==> src/rtl/sprite_blitter_if.sv <==
`default_nettype none
// ============================================================================
// Module   : sprite_blitter_if
// Brief    : Draw-request handshake between a requester and the sprite blitter.
// Revision : 1.0
// ============================================================================
interface sprite_blitter_if;
  logic        req_valid;
  logic        req_ready;
  logic [5:0]  req_id;
  logic [10:0] req_x;
  logic [10:0] req_y;

  modport master (output req_valid, req_id, req_x, req_y, input req_ready);
  modport slave  (input req_valid, req_id, req_x, req_y, output req_ready);
endinterface
`default_nettype wire

==> src/rtl/sprite_blitter.sv <==
`default_nettype none
// ============================================================================
// Module   : sprite_blitter
// Brief    : Copies a sprite from ROM to the framebuffer with screen clipping.
//            Define BLIT_TRANSPARENT_EN to skip pixels equal to TRANSPARENT_KEY.
// Revision : 1.0
// ============================================================================
module sprite_blitter #(
  parameter int          SCREEN_W        = 640,
  parameter int          SCREEN_H        = 480,
  parameter logic [11:0] TRANSPARENT_KEY = 12'h000
) (
  input  logic             clk,
  input  logic             rst,
  sprite_blitter_if.slave  req,
  output logic [5:0]       obj_id,
  input  logic [10:0]      obj_h,
  input  logic [10:0]      obj_w,
  input  logic [18:0]      obj_addr,
  output logic [18:0]      rom_addr,
  input  logic [11:0]      rom_data,
  output logic             fb_we,
  output logic [10:0]      fb_x,
  output logic [10:0]      fb_y,
  output logic [11:0]      fb_data,
  output logic             busy,
  output logic             done
);

  typedef enum logic [1:0] {
    S_IDLE  = 2'd0,
    S_SETUP = 2'd1,
    S_RUN   = 2'd2,
    S_DRAIN = 2'd3
  } state_t;

  localparam logic [11:0] c_scr_w = 12'(SCREEN_W);
  localparam logic [11:0] c_scr_h = 12'(SCREEN_H);

`ifdef BLIT_TRANSPARENT_EN
  localparam logic c_key_en = 1'b1;
`else
  localparam logic c_key_en = 1'b0;
`endif

  state_t      r_state, w_state_nxt;
  logic [5:0]  r_id;
  logic [10:0] r_x, r_y, r_h, r_w, r_row, r_col;
  logic [18:0] r_addr;
  logic        r_wr_pend;
  logic [10:0] r_px, r_py;
  logic        w_accept, w_col_wrap, w_last, w_ready, w_done;
  logic [11:0] w_sx, w_sy;

  assign w_accept   = req.req_valid && w_ready;
  assign w_col_wrap = (r_col == r_w - 11'd1);
  assign w_last     = w_col_wrap && (r_row == r_h - 11'd1);
  // 12-bit sums so an off-screen coordinate is clipped instead of wrapping
  assign w_sx       = {1'b0, r_x} + {1'b0, r_col};
  assign w_sy       = {1'b0, r_y} + {1'b0, r_row};

  always_comb begin
    w_state_nxt = r_state;
    w_ready     = 1'b0;
    w_done      = 1'b0;
    unique case (r_state)
      S_IDLE: begin
        w_ready = 1'b1;
        if (req.req_valid) w_state_nxt = S_SETUP;
      end
      S_SETUP: w_state_nxt = S_RUN;
      S_RUN:   if (w_last) w_state_nxt = S_DRAIN;
      S_DRAIN: begin
        w_done      = 1'b1;
        w_state_nxt = S_IDLE;
      end
      default: w_state_nxt = S_IDLE;
    endcase
  end

  always_ff @(posedge clk) begin
    if (rst) begin
      r_state   <= S_IDLE;
      r_id      <= 6'd0;
      r_x       <= 11'd0;
      r_y       <= 11'd0;
      r_h       <= 11'd0;
      r_w       <= 11'd0;
      r_row     <= 11'd0;
      r_col     <= 11'd0;
      r_addr    <= 19'd0;
      r_wr_pend <= 1'b0;
      r_px      <= 11'd0;
      r_py      <= 11'd0;
    end else begin
      r_state   <= w_state_nxt;
      r_wr_pend <= 1'b0;
      if (w_accept) begin
        r_id <= req.req_id;
        r_x  <= req.req_x;
        r_y  <= req.req_y;
      end
      unique case (r_state)
        S_SETUP: begin
          r_h    <= obj_h;
          r_w    <= obj_w;
          r_addr <= obj_addr;
          r_row  <= 11'd0;
          r_col  <= 11'd0;
        end
        S_RUN: begin
          r_wr_pend <= (w_sx < c_scr_w) && (w_sy < c_scr_h);
          r_px      <= w_sx[10:0];
          r_py      <= w_sy[10:0];
          // Address stays on the last pixel once the sprite is exhausted
          if (!w_last) begin
            r_addr <= r_addr + 19'd1;
            if (w_col_wrap) begin
              r_col <= 11'd0;
              r_row <= r_row + 11'd1;
            end else begin
              r_col <= r_col + 11'd1;
            end
          end
        end
        default: ;
      endcase
    end
  end

  assign req.req_ready = w_ready;
  assign busy          = !w_ready;
  assign done          = w_done;
  assign obj_id        = r_id;
  assign rom_addr      = r_addr;
  assign fb_we         = r_wr_pend && !(c_key_en && (rom_data == TRANSPARENT_KEY));
  assign fb_x          = r_px;
  assign fb_y          = r_py;
  assign fb_data       = rom_data;

endmodule
`default_nettype wire

==> src/flat_wrapper.sv <==
// flat-port wrapper written by rule: the top's interface ports become plain ports
module sprite_blitter_flat 
#(
  parameter int          SCREEN_W        = 640,
  parameter int          SCREEN_H        = 480,
  parameter logic [11:0] TRANSPARENT_KEY = 12'h000
)
  (clk, rst, obj_id, obj_h, obj_w, obj_addr, rom_addr, rom_data, fb_we, fb_x, fb_y, fb_data, busy, done, req_req_valid, req_req_id, req_req_x, req_req_y, req_req_ready);
  sprite_blitter_if req_i ();
  input  logic clk;
  input  logic rst;
  output logic [5:0] obj_id;
  input  logic [10:0] obj_h;
  input  logic [10:0] obj_w;
  input  logic [18:0] obj_addr;
  output logic [18:0] rom_addr;
  input  logic [11:0] rom_data;
  output logic fb_we;
  output logic [10:0] fb_x;
  output logic [10:0] fb_y;
  output logic [11:0] fb_data;
  output logic busy;
  output logic done;
  input wire logic [$bits(req_i.req_valid)-1:0] req_req_valid;
  input wire logic [$bits(req_i.req_id)-1:0] req_req_id;
  input wire logic [$bits(req_i.req_x)-1:0] req_req_x;
  input wire logic [$bits(req_i.req_y)-1:0] req_req_y;
  output wire logic [$bits(req_i.req_ready)-1:0] req_req_ready;
  assign req_i.req_valid = req_req_valid;
  assign req_i.req_id = req_req_id;
  assign req_i.req_x = req_req_x;
  assign req_i.req_y = req_req_y;
  assign req_req_ready = req_i.req_ready;
  sprite_blitter #(.SCREEN_W(SCREEN_W), .SCREEN_H(SCREEN_H), .TRANSPARENT_KEY(TRANSPARENT_KEY)) u_core (.clk(clk), .rst(rst), .req(req_i), .obj_id(obj_id), .obj_h(obj_h), .obj_w(obj_w), .obj_addr(obj_addr), .rom_addr(rom_addr), .rom_data(rom_data), .fb_we(fb_we), .fb_x(fb_x), .fb_y(fb_y), .fb_data(fb_data), .busy(busy), .done(done));
endmodule
==> config.mk <==
export PLATFORM = asap7
export DESIGN_NAME = sprite_blitter_flat
export DESIGN_NICKNAME = d
export VERILOG_FILES = /design/src/rtl/sprite_blitter_if.sv /design/src/rtl/sprite_blitter.sv /design/src/flat_wrapper.sv
export SDC_FILE = /design/constraint.sdc
export NUM_CORES = 1
export LEC_CHECK = 0
export BUFFER_PORTS_ARGS = -buffer_cell BUFx2_ASAP7_75t_R
export CELL_PAD_IN_SITES_DETAIL_PLACEMENT = 0
export CELL_PAD_IN_SITES_GLOBAL_PLACEMENT = 1
export CORE_ASPECT_RATIO = 0.9
export CORE_MARGIN = 3
export CORE_UTILIZATION = 48
export CORNER = WC
export DETAILED_ROUTE_END_ITERATION = 10
export HOLD_SLACK_MARGIN = 12.0
export PLACE_DENSITY = 0.95
export SKIP_CTS_REPAIR_TIMING = 1
export SLEW_MARGIN = 20
export SYNTH_ARGS = -nofsm -noshare
export SYNTH_HDL_FRONTEND = slang
export SYNTH_SLANG_ARGS = --single-unit
==> constraint.sdc <==
# times in ps, capacitances in fF
create_clock -name clk -period 1655 [get_ports clk]
set_input_delay 0 -clock clk [delete_from_list [all_inputs] [get_ports clk]]
set_output_delay 0 -clock clk [all_outputs]
set_load 2 [all_outputs]
==> asap7_excerpts/config.mk <==
# Excerpt of asap7/config.mk
# The design's config.mk overrides what is set with ?=.
export DONT_USE_CELLS          = *x1p*_ASAP7* *xp*_ASAP7*
export DONT_USE_CELLS          += SDF* ICG*
export IO_PLACER_H             ?= M4
export IO_PLACER_V             ?= M5
export MIN_ROUTING_LAYER       ?= M2
export MIN_CLK_ROUTING_LAYER   ?= M4
export MAX_ROUTING_LAYER       ?= M7
==> asap7_excerpts/tech.lef <==
# Excerpt of asap7/lef/asap7_tech_1x_201209.lef
LAYER M2
  TYPE ROUTING ;
  DIRECTION HORIZONTAL ;
  WIDTH 0.018 ;
  PITCH 0.045 0.036 ;
END M2
LAYER M3
  TYPE ROUTING ;
  DIRECTION VERTICAL ;
  PITCH 0.036 ;
  WIDTH 0.018 ;
END M3
LAYER M4
  TYPE ROUTING ;
  DIRECTION HORIZONTAL ;
  PITCH 0.048 ;
  WIDTH 0.024 ;
END M4
LAYER M5
  TYPE ROUTING ;
  DIRECTION VERTICAL ;
  PITCH 0.048 ;
  WIDTH 0.024 ;
END M5
LAYER M6
  TYPE ROUTING ;
  DIRECTION HORIZONTAL ;
  PITCH 0.064 ;
  WIDTH 0.032 ;
END M6
LAYER M7
  TYPE ROUTING ;
  DIRECTION VERTICAL ;
  PITCH 0.064 ;
  WIDTH 0.032 ;
  TYPE ROUTING ;
  DIRECTION VERTICAL ;
END M7
# Excerpt of asap7/lef/asap7sc7p5t_28_R_1x_220121a.lef
SITE asap7sc7p5t
  CLASS CORE ;
  SIZE 0.054 BY 0.270 ;
END asap7sc7p5t
==> asap7_excerpts/setRC.tcl <==
# Excerpt of asap7/setRC.tcl
# Resistance in kohm and capacitance in fF, per um of wire. Final timing uses extracted values instead.
set_layer_rc -layer M2 -resistance 4.62311E-02 -capacitance 1.84542E-01
set_layer_rc -layer M3 -resistance 3.63251E-02 -capacitance 1.53955E-01
set_layer_rc -layer M4 -resistance 2.03083E-02 -capacitance 1.89434E-01
set_layer_rc -layer M5 -resistance 1.93005E-02 -capacitance 1.71593E-01
set_layer_rc -layer M6 -resistance 1.18619E-02 -capacitance 1.76146E-01
set_layer_rc -layer M7 -resistance 1.25311E-02 -capacitance 1.47030E-01
set_wire_rc -signal -resistance 3.23151E-02 -capacitance 1.73323E-01
set_wire_rc -clock -resistance 5.13971E-02 -capacitance 1.44549E-01
==> asap7_excerpts/cells.lib <==
/* An excerpt, not the whole library; the values are those that the flow read. It holds, for a
   selection of cell families, the type with the most total area after synthesis of the first run.
   Some cells of the worst setup path after synthesis of the first run are included. Some of that
   path's arcs have their delay table, with only the index points near the path's slews and loads.
   Where several tables fit an arc's edges, the slowest sets its delay; tables that set no delay on
   this path are left out. The other tables are samples, cut to their first index points. All files
   have the units and conditions of the first. Everything else is left out. */
/* asap7/lib/NLDM/asap7sc7p5t_AO_RVT_SS_nldm_211120.lib.gz */
library (asap7sc7p5t_AO_RVT_SS_nldm_211120) {
  delay_model : table_lookup;
  capacitive_load_unit (1,ff);
  leakage_power_unit : "1pW";
  time_unit : "1ps";
  voltage_unit : "1V";
  nom_temperature : 100;
  nom_voltage : 0.63;
  operating_conditions (PVT_0P63V_100C) {
    process : 1;
    temperature : 100;
    voltage : 0.63;
  }
  lu_table_template (delay_template_7x7_x1) {
    variable_1 : input_net_transition;
    variable_2 : total_output_net_capacitance;
  }
  cell (AO21x1_ASAP7_75t_R) {
    area : 0.08748;
    leakage_power () {
      value : 1595.57;
    }
    pin (Y) {
      direction : output;
      function : "(A1 * A2) + (B)";
    }
    pin (A1) {
      direction : input;
      capacitance : 0.514506;
      rise_capacitance : 0.514506;
      fall_capacitance : 0.50706;
    }
    pin (A2) {
      direction : input;
      capacitance : 0.528252;
      rise_capacitance : 0.528014;
      fall_capacitance : 0.528252;
    }
    pin (B) {
      direction : input;
      capacitance : 0.529141;
      rise_capacitance : 0.525341;
      fall_capacitance : 0.529141;
    }
  }
  cell (AO221x1_ASAP7_75t_R) {
    area : 0.1458;
    pin (Y) {
      direction : output;
      function : "(A1 * A2) + (B1 * B2) + (C)";
      timing () {
        related_pin : "B1";
        timing_sense : positive_unate;
        timing_type : combinational;
        when : "(A1 * !A2 * B2 * !C)";
        cell_fall (delay_template_7x7_x1) {
          index_1 ("40, 80");
          index_2 ("0.72, 1.44");
          values ( \
            "50.1474, 55.6475", \
            "59.4056, 65.0639" \
          );
        }
      }
    }
    pin (A1) {
      direction : input;
      capacitance : 0.437155;
      rise_capacitance : 0.434319;
      fall_capacitance : 0.437155;
    }
    pin (A2) {
      direction : input;
      capacitance : 0.404668;
      rise_capacitance : 0.403759;
      fall_capacitance : 0.404668;
    }
    pin (B1) {
      direction : input;
      capacitance : 0.483656;
      rise_capacitance : 0.483545;
      fall_capacitance : 0.483656;
    }
    pin (B2) {
      direction : input;
      capacitance : 0.451061;
      rise_capacitance : 0.451061;
      fall_capacitance : 0.44697;
    }
    pin (C) {
      direction : input;
      capacitance : 0.447895;
      rise_capacitance : 0.443705;
      fall_capacitance : 0.447895;
    }
  }
}
/* asap7/lib/NLDM/asap7sc7p5t_INVBUF_RVT_SS_nldm_220122.lib.gz */
library (asap7sc7p5t_INVBUF_RVT_SS_nldm_211120) {
  lu_table_template (delay_template_7x7_x1) {
    variable_1 : input_net_transition;
    variable_2 : total_output_net_capacitance;
  }
  power_lut_template (power_template_7x7_x1) {
    variable_1 : input_transition_time;
    variable_2 : total_output_net_capacitance;
  }
  cell (BUFx2_ASAP7_75t_R) {
    area : 0.0729;
    leakage_power () {
      value : 1885.9;
    }
    pin (Y) {
      direction : output;
      function : "A";
      internal_power () {
        related_pin : "A";
        rise_power (power_template_7x7_x1) {
          index_1 ("5, 10");
          index_2 ("1.44, 2.88");
          values ( \
            "0.136934, 0.143171", \
            "0.135041, 0.141069" \
          );
        }
      }
    }
    pin (A) {
      direction : input;
      capacitance : 0.5065;
      rise_capacitance : 0.5065;
      fall_capacitance : 0.506375;
    }
  }
  cell (INVx1_ASAP7_75t_R) {
    area : 0.04374;
    pin (Y) {
      direction : output;
      function : "!A";
      timing () {
        related_pin : "A";
        timing_sense : negative_unate;
        timing_type : combinational;
        cell_rise (delay_template_7x7_x1) {
          index_1 ("5, 10, 20, 40");
          index_2 ("0.72, 1.44");
          values ( \
            "9.93603, 14.6233", \
            "11.7055, 16.4251", \
            "15.21, 20.0288", \
            "20.1677, 26.8262" \
          );
        }
      }
    }
    pin (A) {
      direction : input;
      capacitance : 0.578766;
      rise_capacitance : 0.578766;
      fall_capacitance : 0.578112;
    }
  }
}
/* asap7/lib/NLDM/asap7sc7p5t_OA_RVT_SS_nldm_211120.lib.gz */
library (asap7sc7p5t_OA_RVT_SS_nldm_211120) {
  lu_table_template (delay_template_7x7_x1) {
    variable_1 : input_net_transition;
    variable_2 : total_output_net_capacitance;
  }
  cell (OA211x2_ASAP7_75t_R) {
    area : 0.11664;
    leakage_power () {
      value : 2244.72;
    }
    pin (Y) {
      direction : output;
      function : "(A1 * B * C) + (A2 * B * C)";
    }
    pin (A1) {
      direction : input;
      capacitance : 0.452518;
      rise_capacitance : 0.450054;
      fall_capacitance : 0.452518;
    }
    pin (A2) {
      direction : input;
      capacitance : 0.481403;
      rise_capacitance : 0.481403;
      fall_capacitance : 0.480953;
    }
    pin (B) {
      direction : input;
      capacitance : 0.364942;
      rise_capacitance : 0.364942;
      fall_capacitance : 0.359935;
    }
    pin (C) {
      direction : input;
      capacitance : 0.375156;
      rise_capacitance : 0.375156;
      fall_capacitance : 0.368269;
    }
  }
  cell (OA22x2_ASAP7_75t_R) {
    area : 0.1458;
    pin (Y) {
      direction : output;
      function : "(A1 * B1) + (A1 * B2) + (A2 * B1) + (A2 * B2)";
      timing () {
        related_pin : "B2";
        timing_sense : positive_unate;
        timing_type : combinational;
        when : "(A1 * !A2 * !B1)";
        cell_fall (delay_template_7x7_x1) {
          index_1 ("80, 160");
          index_2 ("1.44, 2.88");
          values ( \
            "61.493, 67.2732", \
            "77.122, 83.2988" \
          );
        }
      }
    }
    pin (A1) {
      direction : input;
      capacitance : 0.505509;
      rise_capacitance : 0.501384;
      fall_capacitance : 0.505509;
    }
    pin (A2) {
      direction : input;
      capacitance : 0.543659;
      rise_capacitance : 0.543593;
      fall_capacitance : 0.543659;
    }
    pin (B1) {
      direction : input;
      capacitance : 0.46075;
      rise_capacitance : 0.46075;
      fall_capacitance : 0.460359;
    }
    pin (B2) {
      direction : input;
      capacitance : 0.51334;
      rise_capacitance : 0.51334;
      fall_capacitance : 0.508141;
    }
  }
}
/* asap7/lib/NLDM/asap7sc7p5t_SEQ_RVT_SS_nldm_220123.lib */
library (asap7sc7p5t_SEQ_RVT_SS_nldm_220123) {
  power_lut_template (passive_power_template_7x1) {
    variable_1 : input_transition_time;
  }
  cell (DFFHQNx1_ASAP7_75t_R) {
    area : 0.2916;
    leakage_power () {
      value : 3148.24;
    }
    pin (QN) {
      direction : output;
      function : "IQN";
    }
    pin (CLK) {
      direction : input;
      capacitance : 0.446638;
      rise_capacitance : 0.446567;
      fall_capacitance : 0.446638;
      internal_power () {
        when : "(!D * !QN)";
        fall_power (passive_power_template_7x1) {
          index_1 ("5, 10");
          values ( \
            "0.451302, 0.449199" \
          );
        }
      }
    }
    pin (D) {
      direction : input;
      capacitance : 0.524726;
      rise_capacitance : 0.524726;
      fall_capacitance : 0.518657;
    }
    ff (IQN,IQNN) {
      clocked_on : "CLK";
      next_state : "!D";
    }
  }
}
/* asap7/lib/NLDM/asap7sc7p5t_SIMPLE_RVT_SS_nldm_211120.lib.gz */
library (asap7sc7p5t_SIMPLE_RVT_SS_nldm_211120) {
  lu_table_template (delay_template_7x7_x1) {
    variable_1 : input_net_transition;
    variable_2 : total_output_net_capacitance;
  }
  cell (MAJx2_ASAP7_75t_R) {
    area : 0.13122;
    pin (Y) {
      direction : output;
      function : "(A * B) + (A * C) + (B * C)";
      timing () {
        related_pin : "C";
        timing_sense : positive_unate;
        timing_type : combinational;
        when : "(!A * B)";
        cell_fall (delay_template_7x7_x1) {
          index_1 ("10, 20, 40, 80, 160");
          index_2 ("1.44, 2.88");
          values ( \
            "42.5983, 48.054", \
            "45.5792, 51.0205", \
            "50.9122, 56.3438", \
            "59.708, 65.3224", \
            "71.9974, 77.8851" \
          );
        }
      }
    }
    pin (A) {
      direction : input;
      capacitance : 0.55588;
      rise_capacitance : 0.555594;
      fall_capacitance : 0.55588;
    }
    pin (B) {
      direction : input;
      capacitance : 1.04623;
      rise_capacitance : 1.03783;
      fall_capacitance : 1.04623;
    }
    pin (C) {
      direction : input;
      capacitance : 0.882621;
      rise_capacitance : 0.882621;
      fall_capacitance : 0.880914;
    }
  }
  cell (OR2x2_ASAP7_75t_R) {
    area : 0.08748;
    pin (Y) {
      direction : output;
      function : "(A) + (B)";
      timing () {
        related_pin : "A";
        timing_sense : positive_unate;
        timing_type : combinational;
        cell_fall (delay_template_7x7_x1) {
          index_1 ("10, 20, 40");
          index_2 ("1.44, 2.88");
          values ( \
            "36.8618, 42.101", \
            "39.4118, 44.6492", \
            "44.2834, 49.4875" \
          );
        }
      }
    }
    pin (A) {
      direction : input;
      capacitance : 0.473034;
      rise_capacitance : 0.464643;
      fall_capacitance : 0.473034;
    }
    pin (B) {
      direction : input;
      capacitance : 0.486821;
      rise_capacitance : 0.486821;
      fall_capacitance : 0.485815;
    }
  }
}
# After elaboration in Yosys (flattened, before gate mapping)
# Index checks and enable logic that the tools add are counted.
# word_totals
regBits	116
inputBits	84
out_inout_bits	63
# op_classes
magnitude_cmp	2
n_eq_ne	9
reduce_logical	10
bitwise_logic	1
mux	13
add_sub_neg	7
# ops
operator	count
two-way mux 11 bit	4
case mux 11 bit (2 select lines)	2
case mux 19 bit (2 select lines)	1
adder 11 x 11 -> 12 bit	2
adder 11 x 1 -> 11 bit (second input constant)	2
== test 11 bit	2
subtractor 11 x 1 -> 11 bit (second input constant)	2
adder 19 x 1 -> 19 bit (second input constant)	1
two-way mux 19 bit	1
less-than comparator 12 x 10 -> 1 bit (second input constant)	1
less-than comparator 12 x 9 -> 1 bit (second input constant)	1
case mux 2 bit (4 select lines)	1
== test 2 bit (second input constant)	2
two-way mux 2 bit	2
inequality test 2 x 1 -> 1 bit (second input constant)	2
inequality test 2 bit (second input constant)	2
AND reduction 2 bit	2
logical AND 1 bit	3
AND reduction 3 bit	1
== test 2 x 1 -> 1 bit (second input constant)	1
zero test 2 bit	1
two-way mux 1 bit	2
nonzero test 2 bit	1
OR reduction 2 bit	1
other kinds (2)	2

# Depth between registers and ports, before layout
# Gate-level depths: netlist of the first run.
# logic_depth
ltp_word	5
depth_mapped	14
mapped_depth_nobuf	13

# Worst setup path after synthesis of the first run
# Ideal clock, no wire load.
# synth_timing
kind	reg2reg
startpoint	register u_core.r_col[1]
endpoint	register u_core.r_wr_pend, in the netlist u_core.fb_we
t_arrival_ps	688.8
synth_period_minus_slack_ps	718.8
path_stages_with_launch	14
setup_time_ps	30.0
path_slack_ps	936.2
cell_sequence	DFFHQNx1 -> OA22x2 -> OR2x2 -> MAJx2 -> INVx1 -> FAx1 -> MAJx2 -> MAJx2 -> MAJx2 -> MAJx2 -> AO221x1 -> AO221x1 -> AOI211x1 -> AND5x1
# synth_between
elab_chain_len	3
# synth_rtl
item	line_no	text
start: declaration	sprite_blitter.sv:48	logic [10:0] r_x, r_y, r_h, r_w, r_row, r_col;
start signal: assignment	sprite_blitter.sv:122	r_col <= r_col + 11'd1;
adder 11 x 11 -> 12 bit	sprite_blitter.sv:59	assign w_sx = {1'b0, r_x} + {1'b0, r_col};
less-than comparator 12 x 10 -> 1 bit	sprite_blitter.sv:112	r_wr_pend <= (w_sx < c_scr_w) && (w_sy < c_scr_h);
logical AND 1 bit	sprite_blitter.sv:112	
end signal: assignment	sprite_blitter.sv:112	
end: declaration	sprite_blitter.sv:50	logic r_wr_pend;
# No other way between the ends.
# A chain may end at the register's enable or synchronous reset.

# Final worst setup path of the first run
# Ends and elaborated chain as after synthesis.

# The excerpt's cells in the synthesized netlist of the first run
# synth_cell_usage
lib_cell	count	total_area_um2
DFFHQNx1	116	33.826
BUFx2	170	12.393
OA211x2	90	10.498
AO21x1	72	6.299
INVx1	87	3.805
MAJx2	17	2.231
OR2x2	19	1.662
AO221x1	11	1.604
OA22x2	5	0.729
other types (27)	355	40.314
all cells	942	113.360

# Worst setup path after synthesis of the first run, arc by arc
# Ideal clock, no wire load.
# synth_path_start
kind	reg2reg
launch_clock_arrival_ps	0.0
# synth_arcs
lib_cell	arc	edges	input_slew_ps	fanout	load_fF	arc_delay_ps	out_arrival_ps
DFFHQNx1	CLK to QN	rise to fall	0.0	9	6.07	109.2	109.2
OA22x2	B2 to Y	fall to fall	84.4	3	1.38	62.1	171.3
OR2x2	A to Y	fall to fall	20.4	1	0.88	37.5	208.8
MAJx2	C to Y	fall to fall	14.8	1	0.58	40.8	249.6
INVx1	A to Y	fall to rise	15.8	1	1.39	18.2	267.8
FAx1	CI to CON	rise to fall	24.6	2	1.77	35.9	303.7
MAJx2	C to Y	fall to fall	55.4	1	0.88	52.2	355.9
MAJx2	C to Y	fall to fall	16.9	2	1.78	46.0	401.8
MAJx2	C to Y	fall to fall	21.7	1	0.88	43.9	445.7
MAJx2	C to Y	fall to fall	17.5	2	1.34	44.5	490.2
AO221x1	C to Y	fall to fall	19.4	4	3.40	65.2	555.5
AO221x1	B1 to Y	fall to fall	45.5	1	0.76	51.7	607.2
AOI211x1	A1 to Y	fall to rise	19.7	1	0.43	20.4	627.6
AND5x1	D to Y	rise to rise	26.6	1	0.52	61.2	688.8
# synth_path_end
t_arrival_ps	688.8
required_ps	1625.0
path_slack_ps	936.2

==> results of run 1 <==
==> report_power, final <==
group	internal, mW	switching (mW)	leakage (nW)
Combinational	0.0411	0.0338	1340
Clock	0.0488	0.0291	110
Sequential	0.0773	0.00845	310
==> logic make-up (layout without fill, tap and decap cells) <==
group | Yosys count | in the layout
xor+xnor | 58 | 58
compound gates | 272 | 272
fa+ha+maj | 20 | 20
buf+inv | 257 | 465
flops | 116 | 116
simple gates | 219 | 219
==> flip-flops by register name, summed over array words and instances, names as in the netlist <==
name             cells
u_core.obj_id        6
u_core.r_h          11
u_core.r_w          11
u_core.r_y          11
u_core.fb_y         11
u_core.r_state       2
u_core.fb_x         11
u_core.r_row        11
u_core.r_x          11
u_core.rom_addr     19
u_core.fb_we         1
u_core.r_col        11
==> metal layers <==
layer,up-vias,GRT usage,wire length [um]
M4,97,0.0368,367
M7,-,0,0
M5,4,0.0217,89
M6,0,0.000267,0
M1,3561,-,-
M2,4823,0.147,1020
M3,577,0.113,1260
==> cell usage after synthesis (all sizes together) <==
cell    count
AND5        5
OR5         5
AO22        7
INV        87
XOR2       27
OA21       21
AND2       11
OA221       1
DFFHQN    116
OA211      90
AO222       1
BUF       170
AND3       21
AO32       21
OAI21      15
AO21       72
AO211       1
OA31        2
OA22        5
AND4        7
OR4         6
AO221      11
NAND3       4
MAJ        17
FA          3
AOI21      13
AOI22       4
NAND2      68
NOR2       34
OR3        37
OR2        19
AOI221      1
AO31        2
NOR3        2
AOI211      5
XNOR2      31
==> cells in the final DEF, fill, tap and decap left out, types with 5 or more instances in the layout <==
cell	count
BUFx2	339
AOI211x1	5
AND2x2	11
OA21x2	21
XOR2x2	27
AO21x1	72
OR2x2	19
BUFx10	26
OA22x2	5
INVx3	5
OR4x1	6
AND3x1	21
AOI21x1	13
OAI21x1	15
OR5x1	5
OR3x1	37
AND5x1	5
INVx1	86
DFFHQNx1	116
NAND2x1	68
NOR2x1	34
AO22x1	7
OA211x2	90
AO221x1	11
XNOR2x2	31
AO32x1	21
AND4x1	7
MAJx2	17
==> area by class of cell <==
class / instances / area share
clock buffers: 23 / 0.0349
multi-input cells: 569 / 0.467
well taps: 106 / 0.0228
inverters: 87 / 0.0283
repair buffers: 347 / 0.193
clock inverters: 8 / 0.00526
flip-flops and latches: 116 / 0.249
==> per-stage QoR <==
stage	instance area, um^2	std cells	total power [mW]
4_1_cts	120	1042	0.229
5_1_grt	136	1256	0.247
2_1_floorplan	113	942	0.148
3_3_place_gp	113	1007	0.152
3_5_place_dp	114	1011	0.153
6_report	136	1256	0.240
==> final timing paths <==
| kind | startpoint | endpoint | cells past startpoint | slack (ps) |
|---|---|---|---|---|
| max | u_core.r_col[1] | u_core.fb_we | 13 | 905 |
| min | obj_addr[9] | u_core.rom_addr[9] | 4 | -35 |
| max reg2reg | u_core.r_col[1] | u_core.fb_we | 13 | 905 |
| min reg2reg | u_core.fb_y[9] | u_core.fb_y[9] | 2 | 103 |
==> worst max-delay path, cell delays in order, from the launching register on <==
cell and delay, ps:
DFFHQNx1 123, OA22x2 66, OR2x2 38, MAJx2 41, INVx1 19, FAx1 39
MAJx2 54, MAJx2 48, MAJx2 45, MAJx2 46, AO221x1 68, AO221x1 54
AOI211x1 21, AND5x1 62
==> results.json, run 1 <==
{
  "status": "complete, but fails checks",
  "violations": "negative hold slack",
  "start_kind": "register",
  "synthTopCellsByArea": "DFFHQNx1 (30%), BUFx2 (11%), OA211x2 (9.3%)",
  "core_um2": 231,
  "post_synth_and_or_nand_nor_area_fraction": 0.177,
  "vias": 9062,
  "critPathCaptureType": "register",
  "routedWlPerCell_um": 2.18,
  "cp_data_arrival_time_ps": 850,
  "synth-seq-cells": 116,
  "fillers": 1102,
  "cts_tree": "done",
  "fin_setup_tns_ps": 0,
  "antenna_left": 0,
  "vdd_drop_max_v": 0.000937,
  "synth_xor_area_frac": 0.0821,
  "cts_buffer_depth": 2,
  "synthCells": 942,
  "via_per_inst": 7.21,
  "synth_compound_area_frac": 0.274,
  "min_period_ps": 750,
  "crit_type": "reg -> reg",
  "clock_sinks": 116,
  "grt_usage": 0.0647,
  "die_area_um2": 457,
  "final_util": 0.587,
  "yosys.area_share.adder": 0.0251,
  "firstDrtPassIters": 4,
  "ios": 147,
  "multiInputGateArea_um2": 63.3,
  "relSlewSlack": 0.311,
  "portBuffers": 122,
  "clkLatencyLatePin_ps": 125,
  "ys_seq_area_frac": 0.298,
  "root_buffer": "BUFx4",
  "drc_errors": 0,
  "setup_ws_ps": 905,
  "drive_above_1_share": 0.528,
  "dp_hpwl_um": 1930,
  "dieWidth_um": 22.2,
  "fin_crit_sh": 0.453,
  "grt_pass1_vias": 7231,
  "drtIter0Drc": 254,
  "cp.required_ps": 1754,
  "finalNetCount": 1225,
  "syn_avg_cell_area_um2": 0.120,
  "hold_slack_ps": -35.4,
  "crit_fanout": 9,
  "gp_congestion": 0.554,
  "area_growth_pct": 19.7,
  "seqCellArea_um2": 33.8,
  "report.final.slew_viol_count": 0,
  "syn-num-nets": 1029,
  "leakage_nw": 1760,
  "numCtsBuffers": 17,
  "syn_area_um2": 113,
  "setup_violations": 0,
  "clk_transition_reported_paths_ps": 22,
  "ys_types": 36,
  "worst_pin_slew_ps": 221,
  "grt-ovfl-total": 0,
  "fp-row-count": 53,
  "fmax_mhz": 1330,
  "pre_cts_ws_ps": 886,
  "cellPowerDensity_mw_per_mm2": 1770,
  "routed_wl_um": 2740,
  "fp.dieH_um": 20.6,
  "h-tree-depth": 4,
  "final_hold_viol_count": 6,
  "grt_max_degree": 61,
  "rsz0062_at_grt": "false",
  "initial_utilization": 0.491,
  "grt_pass1_wl_um": 3830,
  "ys.warnings.count": 1,
  "synth.top_cell.area_share": 0.298,
  "hold_class": "in -> reg",
  "synth_comb_area_leader": "compound AO/OA/AOI/OAI gates",
  "yosysTopAreaCell": "DFFHQNx1",
  "finalClockSkew_ps": 8.05,
  "diodes": 0,
  "maxCapViolations": 0
}
Power figures use the tool's default switching activity.
==> run 2, diff against run 1 <==
ABC_AREA = 1   (was unset)
CORE_UTILIZATION = 45   (was 48)
clock period = 722 ps   (was 1655 ps; I/O delays follow)
==> results.json, run 2 <==
{
  "ys_types": 37,
  "area_growth_pct": 23.8,
  "routed_wl_um": 2860,
  "grt_pass1_wl_um": 3930,
  "die_area_um2": 504,
  "dp_hpwl_um": 1980,
  "synth_most_common_cell": "INVx1",
  "diodes": 0,
  "critPathCaptureType": "register",
  "fmax_mhz": 1460,
  "ys.warnings.count": 1,
  "syn_area_um2": 122,
  "report.final.slew_viol_count": 0,
  "grt_max_degree": 53,
  "antenna_left": 0,
  "root_buffer": "BUFx4",
  "clkLatencyLatePin_ps": 126,
  "violations": "negative hold slack",
  "vdd_drop_max_v": 0.00158,
  "drc_errors": 0,
  "grt-ovfl-total": 0,
  "clock_sinks": 116,
  "fp.dieH_um": 21.6,
  "layout.cells.most_common": "BUFx2",
  "cellPowerDensity_mw_per_mm2": 4290,
  "drtIter0Drc": 190,
  "ys_top_cells_by_count": "INVx1 (140), DFFHQNx1 (116), BUFx2 (94)",
  "hold_path_end": "u_core.r_w[9]",
  "synth-seq-cells": 116,
  "syn-num-nets": 1118,
  "gp_congestion": 0.528,
  "hold_class": "in -> reg",
  "cts_buffer_depth": 2,
  "grt_util_m2": 0.142,
  "min_period_ps": 687,
  "cp.required_ps": 825,
  "m4_usage": 0.0295,
  "fillers": 1304,
  "largest_reg_flops": 19,
  "yosysTopAreaCell": "DFFHQNx1",
  "fin_setup_tns_ps": 0,
  "setup_violations": 0,
  "synth_ff_type": "DFFHQNx1",
  "total_power_mw": 0.646,
  "synth.top_cell.area_share": 0.278,
  "synthTopCellsByArea": "DFFHQNx1 (28%), XOR2x2 (6.6%), NOR2x1 (6.2%)",
  "fp-row-count": 56,
  "fin_crit_sh": 0.951,
  "clk_transition_reported_paths_ps": 22,
  "busiest_layer": "M2",
  "h-tree-depth": 4,
  "regToRegStartpoint": "u_core.r_w[1]",
  "portBuffers": 122,
  "cts_tree": "done",
  "maxCapViolations": 0,
  "drive_above_1_share": 0.482,
  "timing.critical_path.from": "u_core.r_w[1]",
  "rsz0062_at_grt": "false",
  "worst_pin_slew_ps": 226,
  "firstDrtPassIters": 4,
  "ys_seq_area_frac": 0.278,
  "dieWidth_um": 23.3,
  "grt_usage": 0.0611,
  "ios": 147,
  "synthCells": 1031,
  "crit_type": "reg -> reg",
  "cp_data_arrival_time_ps": 790,
  "hold_slack_ps": -7.74,
  "status": "complete, but fails checks",
  "final_cell_mix": "BUFx2 (371), INVx1 (135), DFFHQNx1 (116)",
  "numCtsBuffers": 17,
  "r2r_cells": 14,
  "grt_pass1_vias": 7531,
  "gr-usage-m3": 0.102,
  "crit_fanout": 19,
  "finalClockSkew_ps": 7.89,
  "initial_utilization": 0.466,
  "via_per_inst": 6.51,
  "core_um2": 261,
  "whs_path_depth": 5,
  "min_from": "obj_w[9]",
  "start_kind": "register",
  "syn_avg_cell_area_um2": 0.118,
  "crit-reg2reg-capture": "u_core.rom_addr[11]",
  "relSlewSlack": 0.294,
  "finalNetCount": 1407,
  "synth-async-reset-ratio": 0,
  "leakage_nw": 1890,
  "vias": 9414,
  "routedWlPerCell_um": 1.98,
  "rrSetupSlack_ps": 35,
  "final_hold_viol_count": 9
}
-- run 2: critical path: stages (launching register included) --
cell,delay (ps)
DFFHQNx1,105
NAND2x2,45
NOR2x2,38
NAND2x2,34
NOR2x2,30
NAND2x2,29
XOR2x2,48
NAND2x1,20
NOR3x1,21
AOI21x1,55
INVx4,45
NAND2x2,91
OAI21x1,37
AOI21x1,22
BUFx2,33
-- run 2: final cells by class --
cell class / instances / area (um^2) / share of cell area
Timing Repair Buffer: 375 / 27.5 / 0.183
Inverter: 143 / 6.43 / 0.0427
Sequential cell: 116 / 33.8 / 0.224
Clock buffer: 24 / 5.37 / 0.0356
Clock inverter: 8 / 1.06 / 0.00706
Tap cell: 112 / 3.27 / 0.0217
Multi-Input combinational cell: 667 / 73.2 / 0.486
-- run 2: how the worst max path moves through the flow --
stage | to | slack [ps] | cells past startpoint
2_1_floorplan | u_core.rom_addr[12] | 112 | 15
3_3_place_gp | u_core.rom_addr[1] | 85 | 13
3_5_place_dp | u_core.rom_addr[9] | 71 | 13
4_1_cts | u_core.rom_addr[12] | 62 | 13
5_1_grt | u_core.rom_addr[14] | 7 | 14
6_report | u_core.rom_addr[11] | 35 | 14
-- run 2: where the power goes --
group	switching [mW]	total (mW)	internal [mW]
Clock	0.0714	0.201	0.129
Sequential	0.0200	0.201	0.181
Combinational	0.126	0.244	0.116
Total	0.218	0.646	0.427
-- run 2: cells by family after synthesis --
kind of cell | Yosys count | synth area share
AO/OA/AOI/OAI | 268 | 0.240
XOR/XNOR | 61 | 0.0804
adder cells (fa/ha/maj) | 6 | 0.00827
buffers and inverters | 248 | 0.120
flip-flops | 116 | 0.278
AND/OR/NAND/NOR | 332 | 0.273
-- run 2: stage by stage --
stage	instances	utilization	area (um^2)	setup WS, ps
finish	1445	0.577	151	35.3
global route	1445	0.577	151	6.59
CTS	1203	0.509	133	62.5
detailed placement	1171	0.485	127	71.1
global placement	1171	0.485	127	85.2
floorplan	1031	-	122	112
-- run 2: per-layer routing --
| layer | routed length, um | up-vias | part of all wire |
|---|---|---|---|
| M7 | 0 | - | 0 |
| M4 | 310 | 118 | 0.11 |
| M2 | 1090 | 4965 | 0.38 |
| M3 | 1270 | 480 | 0.44 |
| M6 | 0 | 0 | 0 |
| M1 | - | 3851 | - |
| M5 | 192 | 0 | 0.067 |
==> run 3, diff against run 2 <==
ABC_AREA = unset   (was 1)
BUFFER_PORTS_ARGS = unset   (was -buffer_cell BUFx2_ASAP7_75t_R)
CORE_UTILIZATION = 50   (was 45)
CTS_CLUSTER_SIZE = 16   (was unset)
DONT_BUFFER_PORTS = 1   (was unset)
==> results.json, run 3 (synthesized netlist as in run 1, its figures left out) <==
{
  "clkLatencyLatePin_ps": 124,
  "crit_fanout": 4,
  "max_stage_delay_ps": 92,
  "drtIter0Drc": 256,
  "final_hold_viol_count": 49,
  "hold_slack_ps": -47.1,
  "vias": 8660,
  "gp_congestion": 0.544,
  "cts_buffer_depth": 2,
  "cpMaxStageDelayCell": "DFFHQNx1",
  "final_cell_mix": "BUFx2 (217), DFFHQNx1 (116), OA211x2 (90)",
  "grt_pass1_vias": 6598,
  "area_growth_pct": 10.3,
  "path_delay_family": "adder cells",
  "report.final.slew_viol_count": 0,
  "ios": 147,
  "crit_chain": "OA22x2, OR2x2, MAJx2, INVx1, FAx1, MAJx2, MAJx2, MAJx2, MAJx2, AO221x1, AO221x1, AOI211x1, AND5x1",
  "dp_hpwl_um": 1870,
  "leakage_nw": 1580,
  "grt_max_degree": 62,
  "cellPowerDensity_mw_per_mm2": 4120,
  "largest_reg_flops": 19,
  "worst_pin_slew_ps": 244,
  "cp_data_arrival_time_ps": 790,
  "drive_above_1_share": 0.469,
  "dieWidth_um": 21.9,
  "relSlewSlack": 0.238,
  "root_buffer": "BUFx4",
  "critPathCaptureType": "register",
  "critPathBufInv": 1,
  "grt_pass1_wl_um": 3630,
  "finalClockSkew_ps": 9.12,
  "layout.cells.most_common": "BUFx2",
  "fmax_mhz": 1440,
  "timing.critical_path.from": "u_core.r_col[1]",
  "fin_setup_tns_ps": 0,
  "cp.required_ps": 819,
  "cp.depth": 13,
  "fp.dieH_um": 20.3,
  "regToRegStartpoint": "u_core.r_col[1]",
  "maxCapViolations": 0,
  "r2r_cells": 13,
  "firstDrtPassIters": 4,
  "via_per_inst": 7.68,
  "grt-ovfl-total": 0,
  "antenna_left": 0,
  "grt_usage": 0.0646,
  "fin_crit_sh": 0.959,
  "setup_violations": 0,
  "drc_errors": 0,
  "crit_top_cell": "MAJx2",
  "routed_wl_um": 2750,
  "clk_transition_reported_paths_ps": 22,
  "die_area_um2": 444,
  "routedWlPerCell_um": 2.44,
  "status": "complete, but fails checks",
  "initial_utilization": 0.510,
  "numCtsBuffers": 17,
  "fp-row-count": 52,
  "cts_tree": "done",
  "finalNetCount": 1098,
  "portBuffers": 0,
  "whs_path_depth": 3,
  "diodes": 0,
  "crit_type": "reg -> reg",
  "min_from": "req_req_y[2]",
  "start_kind": "register",
  "clock_sinks": 116,
  "h-tree-depth": 4,
  "hold_class": "in -> reg",
  "min_period_ps": 692,
  "vdd_drop_max_v": 0.00226,
  "core_um2": 222,
  "rsz0062_at_grt": "false",
  "violations": "negative hold slack"
}
-- run 3: path summary, 6_finish.rpt --
| kind | to | slack [ps] |
|---|---|---|
| setup reg to reg | u_core.fb_we | 30 |
| hold / removal | u_core.r_y[2] | -47 |
| hold reg to reg | u_core.fb_y[9] | 100 |
| setup / recovery | u_core.fb_we | 30 |
-- run 3: worst register-to-register path: stages (launching register included) --
cell and delay (ps):
DFFHQNx1 92, OA22x2 55, OR2x2 38, MAJx2 41
INVx1 19, FAx1 38, MAJx2 54, MAJx2 47
MAJx2 45, MAJx2 45, AO221x1 59, AO221x1 51
AOI211x1 21, AND5x1 62
-- run 3: layout make-up --
cell class                      count  area [um^2]
Multi-Input combinational cell    569         63.3
Clock inverter                      7        0.539
Tap cell                          104         3.03
Inverter                           87         3.83
Fill cell                        1073         97.2
Timing Repair Buffer              220         16.1
Sequential cell                   116         33.8
Clock buffer                       24         4.27
-- run 3: stage by stage --
stage | power (mW) | area [um^2] | util | instances | setup slack [ps]
5_1_grt | 0.530 | 125 | 0.563 | 1127 | 11.5
2_1_floorplan | 0.336 | 113 | - | 942 | 3.21
4_1_cts | 0.490 | 111 | 0.500 | 935 | 20.0
3_3_place_gp | 0.332 | 106 | 0.478 | 904 | 29.0
6_report | 0.515 | 125 | 0.563 | 1127 | 29.8
3_5_place_dp | 0.333 | 106 | 0.478 | 904 | 20.9
-- run 3: power by group --
group	internal, mW	switching, mW	leakage (nW)
sequential	0.177	0.0170	310
clock	0.0965	0.0636	93.7
combinational	0.0825	0.0764	1170
total	0.356	0.157	1580
-- run 3: layer usage --
| layer | vias to the layer above | routed length (um) | track usage |
|---|---|---|---|
| M1 | 3307 | - | - |
| M6 | 0 | 0 | 0.000271 |
| M2 | 4651 | 975 | 0.142 |
| M4 | 84 | 427 | 0.0441 |
| M5 | 0 | 106 | 0.0210 |
| M3 | 618 | 1240 | 0.112 |
| M7 | - | 0 | 0 |
